<file path="config.mk">
export PLATFORM = ihp-sg13g2
export DESIGN_NAME = la_scanctrl
export DESIGN_NICKNAME = d
export VERILOG_FILES = /design/src/rtl/la_scan_pkg.sv /design/src/rtl/la_scanctrl_cnt.sv /design/src/rtl/la_scanctrl.sv
export SDC_FILE = /design/constraint.sdc
export NUM_CORES = 1
export LEC_CHECK = 0
export BUFFER_PORTS_ARGS = -buffer_cell sg13g2_buf_2
export CAP_MARGIN = 20
export CORE_MARGIN = 20
export CORE_UTILIZATION = 54
export DETAILED_ROUTE_END_ITERATION = 10
export PLACE_DENSITY = 0.84
export REMOVE_ABC_BUFFERS = 1
export SKIP_LAST_GASP = 1
export SLEW_MARGIN = 20
export SYNTH_ARGS = -nofsm -noshare
export SYNTH_HDL_FRONTEND = slang
export SYNTH_HIERARCHICAL = 1
export SYNTH_SLANG_ARGS = --single-unit
</file>
<file path="constraint.sdc">
create_clock -name clk -period 1.5 [get_ports clk]
set_input_delay 0.225 -clock clk [delete_from_list [all_inputs] [get_ports clk]]
set_output_delay 0.225 -clock clk [all_outputs]
set_load 0.005 [all_outputs]
</file>
<file path="src/rtl/la_scan_pkg.sv">
// Shared definitions for the scan test controller: state encoding and a
// constant-evaluable clog2 helper for sizing the phase counter.
package la_scan_pkg;

  localparam logic [2:0] ST_IDLE    = 3'd0;
  localparam logic [2:0] ST_SHIFT   = 3'd1;
  localparam logic [2:0] ST_CAPTURE = 3'd2;
  localparam logic [2:0] ST_UNLOAD  = 3'd3;
  localparam logic [2:0] ST_DONE    = 3'd4;

  typedef enum logic [2:0] {
    IDLE    = ST_IDLE,
    SHIFT   = ST_SHIFT,
    CAPTURE = ST_CAPTURE,
    UNLOAD  = ST_UNLOAD,
    DONE    = ST_DONE
  } state_t;

  function automatic int clog2(input int v);
    int r;
    r = 0;
    while ((1 << r) < v) r = r + 1;
    return r;
  endfunction

endpackage

</file>
<file path="src/rtl/la_scanctrl_cnt.sv">
// Loadable down-counter that parks at zero; zero flag marks the last cycle of a phase.
// Load takes effect on the next edge; no backpressure.
module la_scanctrl_cnt #(
  parameter int W = 3
) (
  input  logic         clk,
  input  logic         nreset,
  input  logic         load,
  input  logic [W-1:0] load_val,
  input  logic         en,
  output logic         zero
);

  logic [W-1:0] cnt;

  always_ff @(posedge clk or negedge nreset) begin
    if (!nreset) begin
      cnt <= '0;
    end else if (load) begin
      cnt <= load_val;
    end else if (en && (cnt != '0)) begin
      cnt <= cnt - 1'b1;
    end
  end

  assign zero = (cnt == '0);

endmodule

</file>
<file path="src/rtl/la_scanctrl.sv">
// Scan controller: shift pattern in, capture NCAP cycles, unload and compare.
// done arrives 2N+NCAP+1 cycles after an accepted start; start is ignored unless idle.
module la_scanctrl
  import la_scan_pkg::*;
#(
  parameter     PROP = "DEFAULT",
  parameter int N    = 8,
  parameter int NCAP = 1
) (
  input  logic         clk,
  input  logic         nreset,
  input  logic         start,
  input  logic [N-1:0] pattern,
  input  logic [N-1:0] expected,
  output logic         scan_se,
  output logic         scan_si,
  input  logic         scan_so,
  output logic         busy,
  output logic         done,
  output logic [N-1:0] response,
  output logic         fail
);

  localparam int            CW       = clog2((N > NCAP) ? N : NCAP);
  localparam logic [CW-1:0] LD_SHIFT = CW'(N - 1);
  localparam logic [CW-1:0] LD_CAP   = CW'(NCAP - 1);

  state_t        state, nstate;
  logic          cnt_load;
  logic [CW-1:0] cnt_val;
  logic          cnt_zero;
  logic [N-1:0]  pat_sr;
  logic [N-1:0]  exp_q;
  logic          accept;
  logic          unload_last;
  logic [N-1:0]  resp_next;

  la_scanctrl_cnt #(.W(CW)) u_cnt (
    .clk      (clk),
    .nreset   (nreset),
    .load     (cnt_load),
    .load_val (cnt_val),
    .en       (!cnt_load),
    .zero     (cnt_zero)
  );

  always_comb begin
    nstate   = state;
    cnt_load = 1'b0;
    cnt_val  = LD_SHIFT;
    case (state)
      IDLE: begin
        if (start) begin
          nstate   = SHIFT;
          cnt_load = 1'b1;
          cnt_val  = LD_SHIFT;
        end
      end
      SHIFT: begin
        if (cnt_zero) begin
          nstate   = CAPTURE;
          cnt_load = 1'b1;
          cnt_val  = LD_CAP;
        end
      end
      CAPTURE: begin
        if (cnt_zero) begin
          nstate   = UNLOAD;
          cnt_load = 1'b1;
          cnt_val  = LD_SHIFT;
        end
      end
      UNLOAD: begin
        if (cnt_zero) nstate = DONE;
      end
      DONE:    nstate = IDLE;
      default: nstate = IDLE;
    endcase
  end

  assign accept      = (state == IDLE) && start;
  assign unload_last = (state == UNLOAD) && cnt_zero;
  // Chain tail appears MSB-first, so shifting in at the LSB restores the flop-index mapping.
  assign resp_next   = {response[N-2:0], scan_so};

  always_ff @(posedge clk or negedge nreset) begin
    if (!nreset) begin
      state    <= IDLE;
      pat_sr   <= '0;
      exp_q    <= '0;
      response <= '0;
      fail     <= 1'b0;
      scan_se  <= 1'b0;
      scan_si  <= 1'b0;
      busy     <= 1'b0;
      done     <= 1'b0;
    end else begin
      state   <= nstate;
      scan_se <= (nstate == SHIFT) || (nstate == UNLOAD);
      busy    <= (nstate == SHIFT) || (nstate == CAPTURE) || (nstate == UNLOAD);
      done    <= (nstate == DONE);

      // scan_si is set one edge early so it is stable for the whole shift cycle.
      if (accept) begin
        scan_si <= pattern[N-1];
      end else if ((state == SHIFT) && (nstate == SHIFT)) begin
        scan_si <= pat_sr[N-1];
      end else begin
        scan_si <= 1'b0;
      end

      if (accept) begin
        pat_sr <= pattern << 1;
        exp_q  <= expected;
      end else if (state == SHIFT) begin
        pat_sr <= pat_sr << 1;
      end

      if (accept) begin
        response <= '0;
        fail     <= 1'b0;
      end else if (state == UNLOAD) begin
        response <= resp_next;
        if (unload_last) fail <= (resp_next != exp_q);
      end
    end
  end

endmodule
</file>
<file path="ihp-sg13g2_excerpts/config.mk">
# Excerpt of ihp-sg13g2/config.mk
# The design's config.mk overrides what is set with ?=.
export DONT_USE_CELLS += \
sg13g2_lgcp_1 \
sg13g2_sighold \
sg13g2_slgcp_1 \
sg13g2_dfrbp_2
export CORE_MARGIN ?= 17.5
export PLACE_DENSITY ?= 0.65
export MIN_ROUTING_LAYER    ?= Metal2
export MAX_ROUTING_LAYER    ?= Metal5
</file>
<file path="ihp-sg13g2_excerpts/tech.lef">
# Excerpt of ihp-sg13g2/lef/sg13g2_tech.lef
LAYER Metal2
  TYPE ROUTING ;
  DIRECTION VERTICAL ;
  PITCH 0.48 ;
  WIDTH 0.20 ;
END Metal2
LAYER Metal3
  TYPE ROUTING ;
  DIRECTION HORIZONTAL ;
  PITCH 0.42 ;
  WIDTH 0.20 ;
END Metal3
LAYER Metal4
  TYPE ROUTING ;
  DIRECTION VERTICAL ;
  PITCH 0.48 ;
  WIDTH 0.20 ;
END Metal4
LAYER Metal5
  TYPE ROUTING ;
  DIRECTION HORIZONTAL ;
  PITCH 0.42 ;
  WIDTH 0.20 ;
END Metal5
# Excerpt of ihp-sg13g2/lef/sg13g2_stdcell.lef
SITE CoreSite
  CLASS CORE ;
  SIZE 0.48 BY 3.78 ;
END CoreSite
</file>
<file path="ihp-sg13g2_excerpts/setRC.tcl">
# Excerpt of ihp-sg13g2/setRC.tcl
# Resistance in kohm and capacitance in pF, per um of wire. Final timing uses extracted values instead.
set_layer_rc -layer Metal2 -resistance 2.53519E-03 -capacitance 1.69121E-04
set_layer_rc -layer Metal3 -resistance 1.54329E-03 -capacitance 1.82832E-04
set_layer_rc -layer Metal4 -resistance 6.31424E-04 -capacitance 1.66454E-04
set_layer_rc -layer Metal5 -resistance 6.84051E-04 -capacitance 8.57431E-05
set_wire_rc -signal -resistance 2.07259E-03 -capacitance 1.73072E-04
set_wire_rc -clock -resistance 2.48603E-03 -capacitance 1.44812E-04
</file>
<file path="ihp-sg13g2_excerpts/cells.lib">
/* Parts of the Liberty data used for synthesis and timing (excerpt, values as in the source).
   Cells: for some kinds of gate, the type with the most instances after synthesis of run 1. Some
   cells of the worst setup path after synthesis of run 1 are included. Some of that path's arcs
   have their delay table, with only the index points near the path's slews and loads. The other
   tables are samples, cut to their first index points. Other cells, attributes and tables are
   omitted. */
/* ihp-sg13g2/lib/sg13g2_stdcell_typ_1p20V_25C.lib */
library (sg13g2_stdcell_typ_1p20V_25C) {
  delay_model : table_lookup;
  capacitive_load_unit (1,pf);
  leakage_power_unit : "1pW";
  time_unit : "1ns";
  voltage_unit : "1V";
  nom_temperature : 25;
  nom_voltage : 1.2;
  operating_conditions (sg13g2_stdcell_typ_1p20V_25C) {
    process : 1;
    temperature : 25;
    voltage : 1.2;
  }
  power_lut_template (POWER_7x7ds1) {
    variable_1 : input_transition_time;
    variable_2 : total_output_net_capacitance;
  }
  lu_table_template (TIMING_DELAY_7x7ds1) {
    variable_1 : input_net_transition;
    variable_2 : total_output_net_capacitance;
  }
  power_lut_template (passive_POWER_7x1ds1) {
    variable_1 : input_transition_time;
  }
  cell (sg13g2_a21oi_1) {
    area : 9.072;
    cell_leakage_power : 114.477;
    pin (Y) {
      direction : "output";
      function : "!((A1*A2)+B1)";
      timing () {
        related_pin : "A2";
        timing_sense : negative_unate;
        timing_type : combinational;
        cell_rise (TIMING_DELAY_7x7ds1) {
          index_1 ("0.0186, 0.0966");
          index_2 ("0.001, 0.0234, 0.039");
          values ( \
            "0.0549455, 0.186451, 0.276798", \
            "0.0831245, 0.219637, 0.310125" \
          );
        }
      }
    }
    pin (A1) {
      direction : "input";
      capacitance : 0.00301392;
      rise_capacitance : 0.00298592;
      fall_capacitance : 0.00304192;
    }
    pin (A2) {
      direction : "input";
      capacitance : 0.00304949;
      rise_capacitance : 0.00309582;
      fall_capacitance : 0.00300316;
    }
    pin (B1) {
      direction : "input";
      capacitance : 0.00287829;
      rise_capacitance : 0.0029488;
      fall_capacitance : 0.00280779;
    }
  }
  cell (sg13g2_and2_1) {
    area : 9.072;
    pin (X) {
      direction : "output";
      function : "(A*B)";
      timing () {
        related_pin : "B";
        timing_sense : positive_unate;
        timing_type : combinational;
        cell_rise (TIMING_DELAY_7x7ds1) {
          index_1 ("0.0186, 0.0966");
          index_2 ("0.001, 0.0234");
          values ( \
            "0.0708644, 0.139707", \
            "0.101782, 0.171414" \
          );
        }
      }
    }
    pin (A) {
      direction : "input";
      capacitance : 0.00254256;
      rise_capacitance : 0.00254437;
      fall_capacitance : 0.00254074;
    }
    pin (B) {
      direction : "input";
      capacitance : 0.00253612;
      rise_capacitance : 0.0025895;
      fall_capacitance : 0.00248274;
    }
  }
  cell (sg13g2_dfrbpq_1) {
    area : 48.9888;
    cell_leakage_power : 510.516;
    pin (Q) {
      direction : "output";
      function : "IQ";
    }
    pin (CLK) {
      direction : "input";
      capacitance : 0.00276968;
      rise_capacitance : 0.00296935;
      fall_capacitance : 0.00253673;
      internal_power () {
        rise_power (passive_POWER_7x1ds1) {
          index_1 ("0.0186, 0.0966");
          values ( \
            "0.0110468, 0.0106605" \
          );
        }
      }
    }
    pin (D) {
      direction : "input";
      capacitance : 0.00141962;
      rise_capacitance : 0.00140953;
      fall_capacitance : 0.00142972;
    }
    pin (RESET_B) {
      direction : "input";
      capacitance : 0.00508666;
      rise_capacitance : 0.00509659;
      fall_capacitance : 0.00507838;
    }
    ff (IQ,IQN) {
      clear : "RESET_B'";
      clocked_on : "CLK";
      next_state : "D";
    }
  }
  cell (sg13g2_mux2_1) {
    area : 18.144;
    cell_leakage_power : 246.339;
    pin (X) {
      direction : "output";
      function : "(!S*A0)+(S*A1)";
      internal_power () {
        related_pin : "S";
        rise_power (POWER_7x7ds1) {
          index_1 ("0.0186, 0.0966, 0.174");
          index_2 ("0.001, 0.0234, 0.039");
          values ( \
            "0.00907677, 0.00945737, 0.00948487", \
            "0.00898543, 0.00934673, 0.00940513", \
            "0.00895423, 0.00924473, 0.00930633" \
          );
        }
      }
    }
    pin (A0) {
      direction : "input";
      capacitance : 0.00278055;
      rise_capacitance : 0.00282301;
      fall_capacitance : 0.00273808;
    }
    pin (A1) {
      direction : "input";
      capacitance : 0.00288461;
      rise_capacitance : 0.0029269;
      fall_capacitance : 0.00284232;
    }
    pin (S) {
      direction : "input";
      capacitance : 0.00505031;
      rise_capacitance : 0.00509659;
      fall_capacitance : 0.00500403;
    }
  }
  cell (sg13g2_nand2_1) {
    area : 7.2576;
    cell_leakage_power : 81.2456;
    pin (Y) {
      direction : "output";
      function : "!(A*B)";
    }
    pin (A) {
      direction : "input";
      capacitance : 0.00288593;
      rise_capacitance : 0.00292764;
      fall_capacitance : 0.00284422;
    }
    pin (B) {
      direction : "input";
      capacitance : 0.00297812;
      rise_capacitance : 0.00309603;
      fall_capacitance : 0.0028602;
    }
  }
  cell (sg13g2_nand2b_1) {
    area : 9.072;
    pin (Y) {
      direction : "output";
      function : "!(!A_N*B)";
      timing () {
        related_pin : "B";
        timing_sense : negative_unate;
        timing_type : combinational;
        cell_fall (TIMING_DELAY_7x7ds1) {
          index_1 ("0.174, 0.3294, 0.6408");
          index_2 ("0.001, 0.0234, 0.039");
          values ( \
            "0.0754259, 0.198831, 0.266945", \
            "0.0940075, 0.24977, 0.326231", \
            "0.118875, 0.329258, 0.423382" \
          );
        }
      }
    }
    pin (A_N) {
      direction : "input";
      capacitance : 0.00224218;
      rise_capacitance : 0.0022721;
      fall_capacitance : 0.00221226;
    }
    pin (B) {
      direction : "input";
      capacitance : 0.00302537;
      rise_capacitance : 0.00314371;
      fall_capacitance : 0.00290704;
    }
  }
  cell (sg13g2_nor3_1) {
    area : 9.072;
    pin (Y) {
      direction : "output";
      function : "!(A+B+C)";
      timing () {
        related_pin : "B";
        timing_sense : negative_unate;
        timing_type : combinational;
        cell_rise (TIMING_DELAY_7x7ds1) {
          index_1 ("0.0186, 0.0966");
          index_2 ("0.001, 0.0234");
          values ( \
            "0.0713288, 0.270165", \
            "0.0964829, 0.298894" \
          );
        }
      }
    }
    pin (A) {
      direction : "input";
      capacitance : 0.00301098;
      rise_capacitance : 0.00297013;
      fall_capacitance : 0.00305182;
    }
    pin (B) {
      direction : "input";
      capacitance : 0.00302226;
      rise_capacitance : 0.00301265;
      fall_capacitance : 0.00303188;
    }
    pin (C) {
      direction : "input";
      capacitance : 0.00289876;
      rise_capacitance : 0.00297618;
      fall_capacitance : 0.00282134;
    }
  }
  cell (sg13g2_o21ai_1) {
    area : 9.072;
    cell_leakage_power : 126.64;
    pin (Y) {
      direction : "output";
      function : "!((A1+A2)*B1)";
    }
    pin (A1) {
      direction : "input";
      capacitance : 0.00337155;
      rise_capacitance : 0.00346418;
      fall_capacitance : 0.00327892;
    }
    pin (A2) {
      direction : "input";
      capacitance : 0.0033406;
      rise_capacitance : 0.00352754;
      fall_capacitance : 0.00315366;
    }
    pin (B1) {
      direction : "input";
      capacitance : 0.00320963;
      rise_capacitance : 0.00329962;
      fall_capacitance : 0.00311964;
    }
  }
}
</file>
# Word-level counts from Yosys, hierarchy flattened
# Index checks and enable logic that the tools add are counted.
dict set report totals {
  register_bits 35
  latch_bits 0
  mem_bits_rw 0
  romBits 0
  input_bits 20
  out_inout_bits 13
  wordCells 57
  memories 0
}
dict set report classes {
  add_sub_neg 1
  multipliers 0
  div_mod_pow 0
  magnitude_cmp 0
  eq_ne 8
  shift 0
  muxes 21
  bitwise 0
  n_reduce_logical 17
}
# operator n
set op_table {}
lappend op_table {{two-way mux 8 bit} 4}
lappend op_table {{two-way mux 3 bit} 8}
lappend op_table {{equality test 3 x 2 -> 1 bit (second input constant)} 4}
lappend op_table {{case mux 3 bit (4 select lines)} 1}
lappend op_table {{inequality test 8 bit} 1}
lappend op_table {{nonzero test 2 bit} 4}
lappend op_table {{two-way mux 1 bit} 7}
lappend op_table {{equality test 3 x 1 -> 1 bit (second input constant)} 2}
lappend op_table {{zero test 3 bit} 2}
lappend op_table {{logical AND 1 bit} 4}
lappend op_table {{equality test 3 bit (second input constant)} 1}
lappend op_table {{logical OR 1 bit} 3}
lappend op_table {{nonzero test 3 bit} 1}
lappend op_table {{subtractor 3 x 1 -> 3 bit (second input constant)} 1}
lappend op_table {{case mux 1 bit (2 select lines)} 1}
lappend op_table {{AND reduction 2 bit} 1}
lappend op_table {{OR reduction 2 bit} 1}
lappend op_table {{zero test 1 bit} 1}

# Depth between registers and ports, before layout
# Gate-level depths: netlist of run 1.
dict set report logic_depth {
  ltp_word 7
  depth_mapped 8
  mapped_depth_nobuf 8
}

# Hierarchy
# The synthesis of run 1 kept the hierarchy.
# module instances cells_per_inst area_per_inst_um2 seq_area_each_um2
set modules_own_cells {}
lappend modules_own_cells {la_scanctrl 1 134 2509.2 1420.7}
lappend modules_own_cells {la_scanctrl_cnt 1 17 295.7 147.0}

# Least setup slack after synthesis of run 1
# No wires, ideal clock.
dict set report synth_timing {
  path_type {register to register}
  start {register u_cnt.cnt[1]}
  end {register u_cnt.cnt[1]}
  setup_ps 122
  arrival_time_ps 1093
  t_required_ps 1378
  path_slack_ps 285
  stages_incl_launch_ff 9
  path_buffers 0
  period_less_slack_ps 1215
  cell_sequence {dfrbpq_1 -> nor3_1 -> nand2b_1 -> a21oi_1 -> and2_1 -> inv_1 -> nor2b_2 -> mux2_1 -> mux2_1}
}
dict set report synth_via {
  elab_chain_len 6
  elab_cells_between_ends 12
  classes_between {add/sub: 1; mux: 6; reduce/logical: 5}
}
# element line_no
set synth_lines {}
lappend synth_lines {{start: declaration} la_scanctrl_cnt.sv:14} ;# logic [W-1:0] cnt;
lappend synth_lines {{start signal: assignment} la_scanctrl_cnt.sv:20} ;# cnt <= load_val;
lappend synth_lines {{start signal: assignment} la_scanctrl_cnt.sv:22} ;# cnt <= cnt - 1'b1;
lappend synth_lines {{zero test 3 bit (*)} la_scanctrl_cnt.sv:26} ;# assign zero = (cnt == '0);
lappend synth_lines {{named net cnt_zero} la_scanctrl.sv:31} ;# logic cnt_zero;
lappend synth_lines {{two-way mux 1 bit (*)} {la_scanctrl.sv:60, la_scanctrl.sv:67}}
lappend synth_lines {{case mux 1 bit (2 select lines) (*)} la_scanctrl.sv:51} ;# case (state)
lappend synth_lines {{named net cnt_load} la_scanctrl.sv:29} ;# logic cnt_load;
lappend synth_lines {{zero test 1 bit} la_scanctrl.sv:43} ;# .en (!cnt_load),
lappend synth_lines {{logical AND 1 bit} la_scanctrl_cnt.sv:21} ;# end else if (en && (cnt != '0)) begin
lappend synth_lines {{nonzero test 2 bit (no source line)} -}
# Mark *: on every way through the listed nets, which the timed path passes. The rest lies on a longest branch. The select of a mux whose other input is x is not followed.
# A chain may end at the register's enable or synchronous reset.

# Final worst setup path of run 1
# Ends and elaborated chain as after synthesis.

# Cells and area after synthesis of run 1, for the excerpt's cell types
# cell_type n area_um2
set synth_cell_usage {}
lappend synth_cell_usage {dfrbpq_1 32 1567.6}
lappend synth_cell_usage {nand2_1 25 181.4}
lappend synth_cell_usage {o21ai_1 16 145.2}
lappend synth_cell_usage {a21oi_1 13 117.9}
lappend synth_cell_usage {mux2_1 11 199.6}
lappend synth_cell_usage {nand2b_1 11 99.8}
lappend synth_cell_usage {and2_1 3 27.2}
lappend synth_cell_usage {nor3_1 2 18.1}
lappend synth_cell_usage {{types not in the excerpt (14)} 38 448.0}
lappend synth_cell_usage {total 151 2804.9}

# Cell delays on the worst setup path before layout of run 1
# No wires, ideal clock.
dict set report synth_launch {
  path_type {register to register}
  launch_clk_at_ns 0.0000
}
# cell_type arc edge_in_out input_slew_ns load_pF arc_delay_ns
set synth_arcs {}
lappend synth_arcs {dfrbpq_1 CLK->Q rise->fall 0.0000 0.0174 0.1855}
lappend synth_arcs {nor3_1 B->Y fall->rise 0.0615 0.0153 0.2130}
lappend synth_arcs {nand2b_1 B->Y rise->fall 0.2269 0.0030 0.0938}
lappend synth_arcs {a21oi_1 A2->Y fall->rise 0.0562 0.0026 0.0780}
lappend synth_arcs {and2_1 B->X rise->rise 0.0622 0.0190 0.1439}
lappend synth_arcs {inv_1 A->Y rise->fall 0.0887 0.0085 0.0629}
lappend synth_arcs {nor2b_2 B_N->Y fall->fall 0.0450 0.0081 0.0918}
lappend synth_arcs {mux2_1 S->X fall->fall 0.0310 0.0027 0.1182}
lappend synth_arcs {mux2_1 A0->X fall->fall 0.0353 0.0014 0.1054}
dict set report synth_path_end {
  arrival_time_ns 1.0925
  t_required_ns 1.3780
  path_slack_ns 0.2854
}

==> results of run 1 <==
-- worst min-delay path by stage --
stage                                 end  depth (start not counted)                   from
floorplan           pat_sr[2]$_DFFE_PN0P_                          2  pat_sr[2]$_DFFE_PN0P_
global placement    pat_sr[6]$_DFFE_PN0P_                          2  pat_sr[6]$_DFFE_PN0P_
detailed placement  pat_sr[3]$_DFFE_PN0P_                          2  pat_sr[3]$_DFFE_PN0P_
CTS                     scan_si$_DFF_PN0_                          3             pattern[7]
global route         exp_q[4]$_DFFE_PN0P_                          2            expected[4]
finish                  scan_si$_DFF_PN0_                          3             pattern[7]
-- logic make-up (layout without fill, tap and decap cells) --
kind of cell    after synthesis  after routing  share of synthesized area [%]
compound gates               34             34                           11.4
xor+xnor                      9              9                           4.66
buf+inv                      10             59                           4.40
flops                        32             32                           55.9
mux                          11             11                           7.12
simple gates                 55             55                           16.6
-- power breakdown --
group / total, uW / internal (uW) / switching (uW)
Combinational: 914 / 469 / 445
Sequential: 1820 / 1650 / 171
Clock: 404 / 219 / 185
Total: 3140 / 2340 / 801
-- per-stage QoR --
| stage | utilization (%) | hold WS (ns) | instance area, sq um | cells |
|---|---|---|---|---|
| floorplan | - | 0.260 | 2710 | 146 |
| global placement | 63.6 | 0.268 | 3100 | 191 |
| detailed placement | 63.6 | 0.280 | 3100 | 191 |
| CTS | 66.3 | 0.183 | 3230 | 200 |
| global route | 66.3 | 0.189 | 3230 | 200 |
| finish | 66.3 | 0.192 | 3230 | 200 |
-- layout make-up --
class                   count  area [sq um]
fillers                   239          1640
flip-flops and latches     32          1570
multi-input cells         109          1110
repair buffers             45           386
clock buffers               9           131
inverters                   5          27.2
-- layout by cell type (no fill, tap or decap) --
| cell | count |
|---|---|
| nor2_1 | 3 |
| dfrbpq_1 | 32 |
| nor3_1 | 2 |
| buf_4 | 9 |
| a21o_1 | 1 |
| nor4_1 | 1 |
| a22oi_1 | 4 |
| buf_1 | 12 |
| nand2_1 | 25 |
| a21oi_1 | 13 |
| xor2_1 | 8 |
| inv_1 | 5 |
| nand2b_1 | 11 |
| nor2b_1 | 5 |
| nand4_1 | 1 |
| nor2b_2 | 3 |
| xnor2_1 | 1 |
| buf_2 | 33 |
| nor2_2 | 1 |
| mux2_1 | 11 |
| o21ai_1 | 16 |
| and2_1 | 3 |
-- critical path: cells and delay by family (launching register included) --
kind | cells | cell delay [ns]
DFF | 1 | 0.22
buffers and inverters | 1 | 0.09
and+or+nand+nor | 4 | 0.65
muxes | 2 | 0.25
AOI/OAI and AO/OA | 1 | 0.08
-- sequential cells by signal, summed over array words and instances (netlist names) --
| signal | cells |
|---|---|
| scan_se | 1 |
| pat_sr | 7 |
| fail | 1 |
| scan_si | 1 |
| exp_q | 8 |
| u_cnt/cnt | 3 |
| done | 1 |
| busy | 1 |
| response | 8 |
| state | 1 |
-- per-layer routing --
metal / track usage, % / up-vias / part of all wire (%)
Metal5: 0 / - / 0
Metal4: 0.312 / 0 / 2.8
Metal1: - / 637 / -
Metal3: 8.98 / 34 / 43
Metal2: 14.9 / 547 / 54
==> impl_metrics.tcl, run 1 <==
set metrics [dict create \
    p_leak_uw 0.121 \
    clk_latency_ns 0.22 \
    grt_max_degree 9 \
    grt_pass1_vias 1289 \
    period_share_pct 93.7 \
    p_per_area_nw_per_um2 972 \
    worst-r2r-cell-count 8 \
    preCtsSetupSlack_ns 0.138 \
    drtAntennaViolNets 0 \
    clk_pin_slew_ns 0.04 \
    yosys-top-cells-count "32 x dfrbpq_1, 25 x nand2_1, 16 x o21ai_1, 13 x a21oi_1" \
    h-tree-depth 3 \
    worstPathArrival_ns 1.51 \
    drc 0 \
    dr.pass1.iters 4 \
    cpMaxStageDelayCell "nor3_1" \
    cts_tree "done" \
    p_total_uw 3140 \
    cts_root_buf "buf_4" \
    r2r_slack_ns 0.1 \
    r2r_start "u_cnt/cnt[1]$_DFFE_PN0P_" \
    yosysTopAreaCell "dfrbpq_1" \
    start_util_pct 57.6 \
    slowest_delay_ns 0.26 \
    syn-cell-area_sq_um 2810 \
    worst_ep_required_time_ns 1.60 \
    dr_total_vias 1218 \
    setup_viol 0 \
    critPathCaptureType "register" \
    taps 0 \
    gp_congestion 0.512 \
    cp_max_fo 6 \
    drt_wl_total_mm 4.94 \
    max_freq_ghz 0.712 \
    rsz0062_at_grt "false" \
    insertedDiodeCount 0 \
    finalSetupTns_ns 0 \
    numPortBuffers 32 \
    crit_path_frequent_cell "mux2_1" \
    fin_ws_ns 0.0950 \
    avgSynthCellArea_sq_um 18.6 \
    rows 18 \
    synth_cell_types 22 \
    die_area_sq_um 12600 \
    ys.flop_type "dfrbpq_1" \
    clock_sinks 32 \
    chipHeight_um 112 \
    vias_per_cell 6.09 \
    max-cap-violations 0 \
    pin_count 33 \
    hold_class "input port to register" \
    syn_inst 151 \
    status "completed" \
    max-slew-margin-rel_pct 89.0 \
    critical_path.startpoint "u_cnt/cnt[1]$_DFFE_PN0P_" \
    detailed_place_hpwl_mm 3.92 \
    clk_path_buf_depth 2 \
    drt_iter0_drc 125 \
    wl_metal2_mm 2.66 \
    wl_metal3_mm 2.14 \
    final-hold-violation-count 0 \
    r2r_end "u_cnt/cnt[1]$_DFFE_PN0P_" \
    area_growth_pct 15.0 \
    wl_per_cell_um 24.7 \
    antenna_found_initial 0 \
    drv_fanout 0 \
    core_sq_um 4870 \
    die_w_um 112 \
    ys_seq_elements 32 \
    endpoint "u_cnt/cnt[1]$_DFFE_PN0P_" \
    criticalPathCategory "register to register" \
    gr-total-overflow 0 \
    tightest_slew_ns 0.275 \
    period_minus_slack_ns 1.40 \
    yosysTopAreaCellShare_pct 55.9 \
    clock_skew_ns 0.00592 \
    postCtsHoldBufs 0 \
    track_usage_pct 5.85 \
    path_cells "nor3_1 -> nand2b_1 -> a21oi_1 -> and2_1 -> inv_1 -> nor2b_2 -> mux2_1 -> mux2_1" \
    netlist_top_cells_area "dfrbpq_1 56%, mux2_1 7.1%, nand2_1 6.5%" \
    cts_made_buffers 9 \
    drive_gt1_share_pct 23.0 \
    nets 222 \
    cts_setup_buffers 0 \
    cts_resized 0 \
    wl_metal4_um 138 \
    ys_warn_count 4 \
    synth.most_common_cell "dfrbpq_1" \
    cp-start-kind "register" \
    grt_pass1_wl_mm 7.91 \
    ys_seq_area_share_pct 55.9 \
    slew_viol_final 0 \
    vdd_ir_drop_max_uv 10200 \
]
Note: power is estimated with default switching activity, not from simulation.
==> inputs of run 2 (changes only) <==
==> constraint.sdc (replaced) <==
create_clock -name clk -period 1.48 [get_ports clk]
set_input_delay 0.222 -clock clk [delete_from_list [all_inputs] [get_ports clk]]
set_output_delay 0.222 -clock clk [all_outputs]
set_load 0.005 [all_outputs]
==> impl_metrics.tcl, run 2 (synthesized netlist as in run 1, its figures left out) <==
set metrics [dict create \
    status "completed" \
    p_leak_uw 0.121 \
    clk_path_buf_depth 2 \
    grt_pass1_wl_mm 7.85 \
    cp_max_fo 6 \
    clock_sinks 32 \
    fillers 238 \
    cpMaxStageDelayCell "dfrbpq_1" \
    period_minus_slack_ns 1.30 \
    vias_per_cell 6.08 \
    cts_made_buffers 9 \
    rows 18 \
    dp.cells 190 \
    tightest_slew_ns 0.269 \
    final_cell_mix "33 x buf_2, 32 x dfrbpq_1, 25 x nand2_1" \
    r2r_slack_ns 0.18 \
    cts_resized 0 \
    drtAntennaViolNets 0 \
    taps 0 \
    insertedDiodeCount 0 \
    clock_skew_ns 0.00333 \
    drv_fanout 0 \
    critPathCaptureType "register" \
    drt_wl_total_mm 5.02 \
    critical_path.startpoint "u_cnt/cnt[1]$_DFFE_PN0P_" \
    clk_pin_slew_ns 0.04 \
    vdd_ir_drop_max_uv 8730 \
    grt_pass1_vias 1216 \
    crit_path_frequent_cell "mux2_1" \
    cp-start-kind "register" \
    r2r_start "u_cnt/cnt[1]$_DFFE_PN0P_" \
    criticalPathCategory "register to register" \
    r2r_end "u_cnt/cnt[1]$_DFFE_PN0P_" \
    nets 221 \
    period_share_pct 88.1 \
    h-tree-depth 3 \
    worstPathArrival_ns 1.40 \
    worst_ep_required_time_ns 1.58 \
    path_delay_family "simple AND/OR/NAND/NOR gates" \
    final_cells 199 \
    max-slew-margin-rel_pct 89.3 \
    detailed_place_hpwl_mm 3.96 \
    final-hold-violation-count 0 \
    p_per_area_nw_per_um2 986 \
    setup_viol 0 \
    crit_cells 8 \
    die_area_sq_um 12600 \
    drive_gt1_share_pct 24.1 \
    max-cap-violations 0 \
    max_freq_ghz 0.767 \
    die_w_um 112 \
    core_sq_um 4870 \
    pin_count 33 \
    grt_max_degree 9 \
    slowest_delay_ns 0.22 \
    track_usage_pct 5.88 \
    cts_tree "done" \
    gp_congestion 0.512 \
    chipHeight_um 112 \
    critical_path_buf_inv_count 1 \
    area_growth_pct 15.3 \
    cts_setup_buffers 0 \
    endpoint "u_cnt/cnt[1]$_DFFE_PN0P_" \
    start_util_pct 57.6 \
    drt_iter0_drc 67 \
    path_cells "nor3_2 -> nand2b_1 -> a21oi_1 -> and2_1 -> inv_1 -> nor2b_2 -> mux2_1 -> mux2_1" \
    clk_latency_ns 0.21 \
    cts_root_buf "buf_4" \
    gr-total-overflow 0 \
    hold_class "input port to register" \
    layout_commonest_cell "buf_2" \
    antenna_found_initial 0 \
    dr.pass1.iters 4 \
    worst-r2r-cell-count 8 \
    finalSetupTns_ns 0 \
    drc 0 \
    postCtsHoldBufs 0 \
    dr_total_vias 1210 \
    rsz0062_at_grt "false" \
    reg_top3 "exp_q x8, response x8, pat_sr x7" \
    slew_viol_final 0 \
    numPortBuffers 32 \
    wl_per_cell_um 25.2 \
]
==> run 2: worst min path at each step <==
stage,start,endpoint,slack [ns],cells past startpoint
6_report,scan_so,response[0]$_DFFE_PN0P_,0.19,3
5_1_grt,expected[0],exp_q[0]$_DFFE_PN0P_,0.18,2
4_1_cts,scan_so,response[0]$_DFFE_PN0P_,0.19,3
3_5_place_dp,pat_sr[4]$_DFFE_PN0P_,pat_sr[4]$_DFFE_PN0P_,0.27,2
3_3_place_gp,pat_sr[6]$_DFFE_PN0P_,pat_sr[6]$_DFFE_PN0P_,0.27,2
2_1_floorplan,pat_sr[2]$_DFFE_PN0P_,pat_sr[2]$_DFFE_PN0P_,0.26,2
==> run 2: routing by layer <==
layer / global-route usage [%] / routed length [um] / share of wire [%] / up-vias
Metal5: 0 / 0 / 0 / -
Metal4: 0 / 106 / 2.1 / 0
Metal3: 8.86 / 2160 / 43 / 27
Metal2: 15.5 / 2750 / 55 / 547
Metal1: - / - / - / 636
==> run 2: cell type report <==
class | instances | area (sq um) | area share, %
Timing Repair Buffer | 44 | 386 | 12.0
Sequential cell | 32 | 1570 | 48.5
Clock buffer | 9 | 131 | 4.04
Inverter | 5 | 27.2 | 0.842
Multi-Input combinational cell | 109 | 1120 | 34.7
==> run 2: per-stage QoR <==
stage / setup slack [ns] / utilization (%) / power (uW) / hold WS, ns / area [sq um]
6_report: 0.175 / 66.4 / 3190 / 0.191 / 3230
5_1_grt: 0.0850 / 66.4 / 3350 / 0.179 / 3230
4_1_cts: 0.0677 / 66.3 / 3190 / 0.186 / 3230
3_5_place_dp: 0.0851 / 63.6 / 2780 / 0.275 / 3100
3_3_place_gp: 0.208 / 63.6 / 2700 / 0.269 / 3100
2_1_floorplan: 0.265 / - / 2460 / 0.260 / 2710
==> run 2: power by group <==
| group | switching (uW) | internal (uW) |
|---|---|---|
| Sequential | 181 | 1670 |
| Clock | 185 | 222 |
| Combinational | 451 | 478 |
| Total | 817 | 2370 |
==> run 2: worst reg2reg max path, stage by stage, from the launching register on <==
cell	delay [ns]
dfrbpq_1	0.22
nor3_2	0.18
nand2b_1	0.09
a21oi_1	0.08
and2_1	0.17
inv_1	0.09
nor2b_2	0.11
mux2_1	0.13
mux2_1	0.12
==> inputs of run 3 (changes only) <==
--- a/config.mk
+++ b/config.mk
@@ -5,7 +5,7 @@
 export SDC_FILE = /design/constraint.sdc
 export NUM_CORES = 1
 export LEC_CHECK = 0
-export BUFFER_PORTS_ARGS = -buffer_cell sg13g2_buf_2
+export BUFFER_PORTS_ARGS = -buffer_cell sg13g2_buf_1
 export CAP_MARGIN = 20
 export CORE_MARGIN = 20
 export CORE_UTILIZATION = 54
@@ -18,3 +18,4 @@
 export SYNTH_HDL_FRONTEND = slang
 export SYNTH_HIERARCHICAL = 1
 export SYNTH_SLANG_ARGS = --single-unit
+export TNS_END_PERCENT = 30
==> impl_metrics.tcl, run 3 (synthesized netlist as in run 1, its figures left out) <==
set metrics [dict create \
    drv_fanout 0 \
    dr.pass1.iters 4 \
    clock_skew_ns 0.00303 \
    p_total_uw 3140 \
    worstPathArrival_ns 1.37 \
    gp_congestion 0.514 \
    detailed_place_hpwl_mm 3.80 \
    h-tree-depth 3 \
    track_usage_pct 5.79 \
    cp-start-kind "register" \
    grt_max_degree 9 \
    clk_path_buf_depth 2 \
    p_per_area_nw_per_um2 990 \
    fin_ws_ns 0.199 \
    slew_viol_final 0 \
    postCtsHoldBufs 0 \
    hold_class "input port to register" \
    final-hold-violation-count 0 \
    period_minus_slack_ns 1.28 \
    p_leak_uw 0.121 \
    insertedDiodeCount 0 \
    antenna_found_initial 0 \
    die_area_sq_um 12600 \
    grt_pass1_wl_mm 7.68 \
    period_share_pct 86.6 \
    critPathCaptureType "register" \
    rows 18 \
    drc 0 \
    criticalPathCategory "register to register" \
    setup_viol 0 \
    cts_tree "done" \
    hold_ws_ns 0.199 \
    max_freq_ghz 0.781 \
    r2r_slack_ns 0.20 \
    drive_gt1_share_pct 7.00 \
    dr_total_vias 1160 \
    hold_path_end "exp_q[1]$_DFFE_PN0P_" \
    wl_per_cell_um 24.2 \
    nets 222 \
    r2r_end "u_cnt/cnt[1]$_DFFE_PN0P_" \
    die_w_um 112 \
    cts_made_buffers 9 \
    worst-r2r-cell-count 8 \
    drtAntennaViolNets 0 \
    area_growth_pct 13.1 \
    grt_pass1_vias 1225 \
    hold_start "expected[1]" \
    chipHeight_um 112 \
    status "completed" \
    clk_pin_slew_ns 0.04 \
    vdd_ir_drop_max_uv 6790 \
    final_cell_mix "45 x buf_1, 32 x dfrbpq_1, 25 x nand2_1" \
    worst_ep_required_time_ns 1.57 \
    vias_per_cell 5.80 \
    clock_sinks 32 \
    fin_util_pct 65.2 \
    fillers 249 \
    cp_max_fo 7 \
    finalSetupTns_ns 0 \
    layout_commonest_cell "buf_1" \
    preCtsSetupSlack_ns 0.114 \
    r2r_start "scan_se$_DFF_PN0_" \
    hold_depth 2 \
    clk_latency_ns 0.21 \
    rsz0062_at_grt "false" \
    reg_top3 "exp_q x8, response x8, pat_sr x7" \
    numPortBuffers 32 \
    core_sq_um 4870 \
    gr-total-overflow 0 \
    start_util_pct 57.6 \
    max-slew-margin-rel_pct 89.9 \
    cts_root_buf "buf_4" \
    pin_count 33 \
    taps 0 \
    max-cap-violations 0 \
    drt_iter0_drc 79 \
    drt_wl_total_mm 4.84 \
    tightest_slew_ns 0.252 \
]
==> run 3: how the worst max path moves through the flow <==
| stage | start | end | slack [ns] | cells past startpoint |
|---|---|---|---|---|
| after floorplan | u_cnt/cnt[1]$_DFFE_PN0P_ | u_cnt/cnt[1]$_DFFE_PN0P_ | 0.27 | 8 |
| after CTS | u_cnt/cnt[1]$_DFFE_PN0P_ | u_cnt/cnt[1]$_DFFE_PN0P_ | 0.10 | 8 |
| after global routing | scan_se$_DFF_PN0_ | u_cnt/cnt[1]$_DFFE_PN0P_ | 0.08 | 8 |
| after global placement | u_cnt/cnt[1]$_DFFE_PN0P_ | u_cnt/cnt[1]$_DFFE_PN0P_ | 0.21 | 8 |
| after detailed placement | u_cnt/cnt[1]$_DFFE_PN0P_ | u_cnt/cnt[1]$_DFFE_PN0P_ | 0.11 | 8 |
| final | scan_se$_DFF_PN0_ | u_cnt/cnt[1]$_DFFE_PN0P_ | 0.20 | 8 |
==> run 3: what timing repair did <==
action	CTS	global route
endpoints found under the setup margin	0	1
setup buffers	0	0
gates resized for setup	0	1
==> run 3: report_power, final <==
part	internal (uW)	switching, uW
clock network	222	187
registers	1670	177
logic	450	434
total	2340	798
==> run 3: per-layer routing <==
metal,routed length (um),GRT usage (%),part of all wire [%]
Metal2,2720,15.4,56
Metal3,2050,8.63,42
Metal4,68,0,1.4
Metal5,0,0,0
==> run 3: final cells by class <==
cell class / count / area (sq um) / share of cell area (%)
sequential: 32 / 1570 / 49.4
clock buffer: 9 / 131 / 4.12
inverter: 5 / 27.2 / 0.858
timing repair buffer: 45 / 327 / 10.3
multi-input combinational: 109 / 1120 / 35.3
==> run 3: worst max-delay path: stages (launching register included) <==
cell      delay, ns
dfrbpq_1       0.21
buf_1          0.15
nand2b_1       0.10
a21oi_1        0.06
and2_1         0.14
inv_1          0.08
nor2b_2        0.14
mux2_1         0.17
mux2_1         0.12
==> run 3: stage by stage <==
step	area, sq um	instances
2_1_floorplan	2710	146
3_3_place_gp	3040	191
3_5_place_dp	3040	191
4_1_cts	3170	200
5_1_grt	3170	200
6_report	3170	200
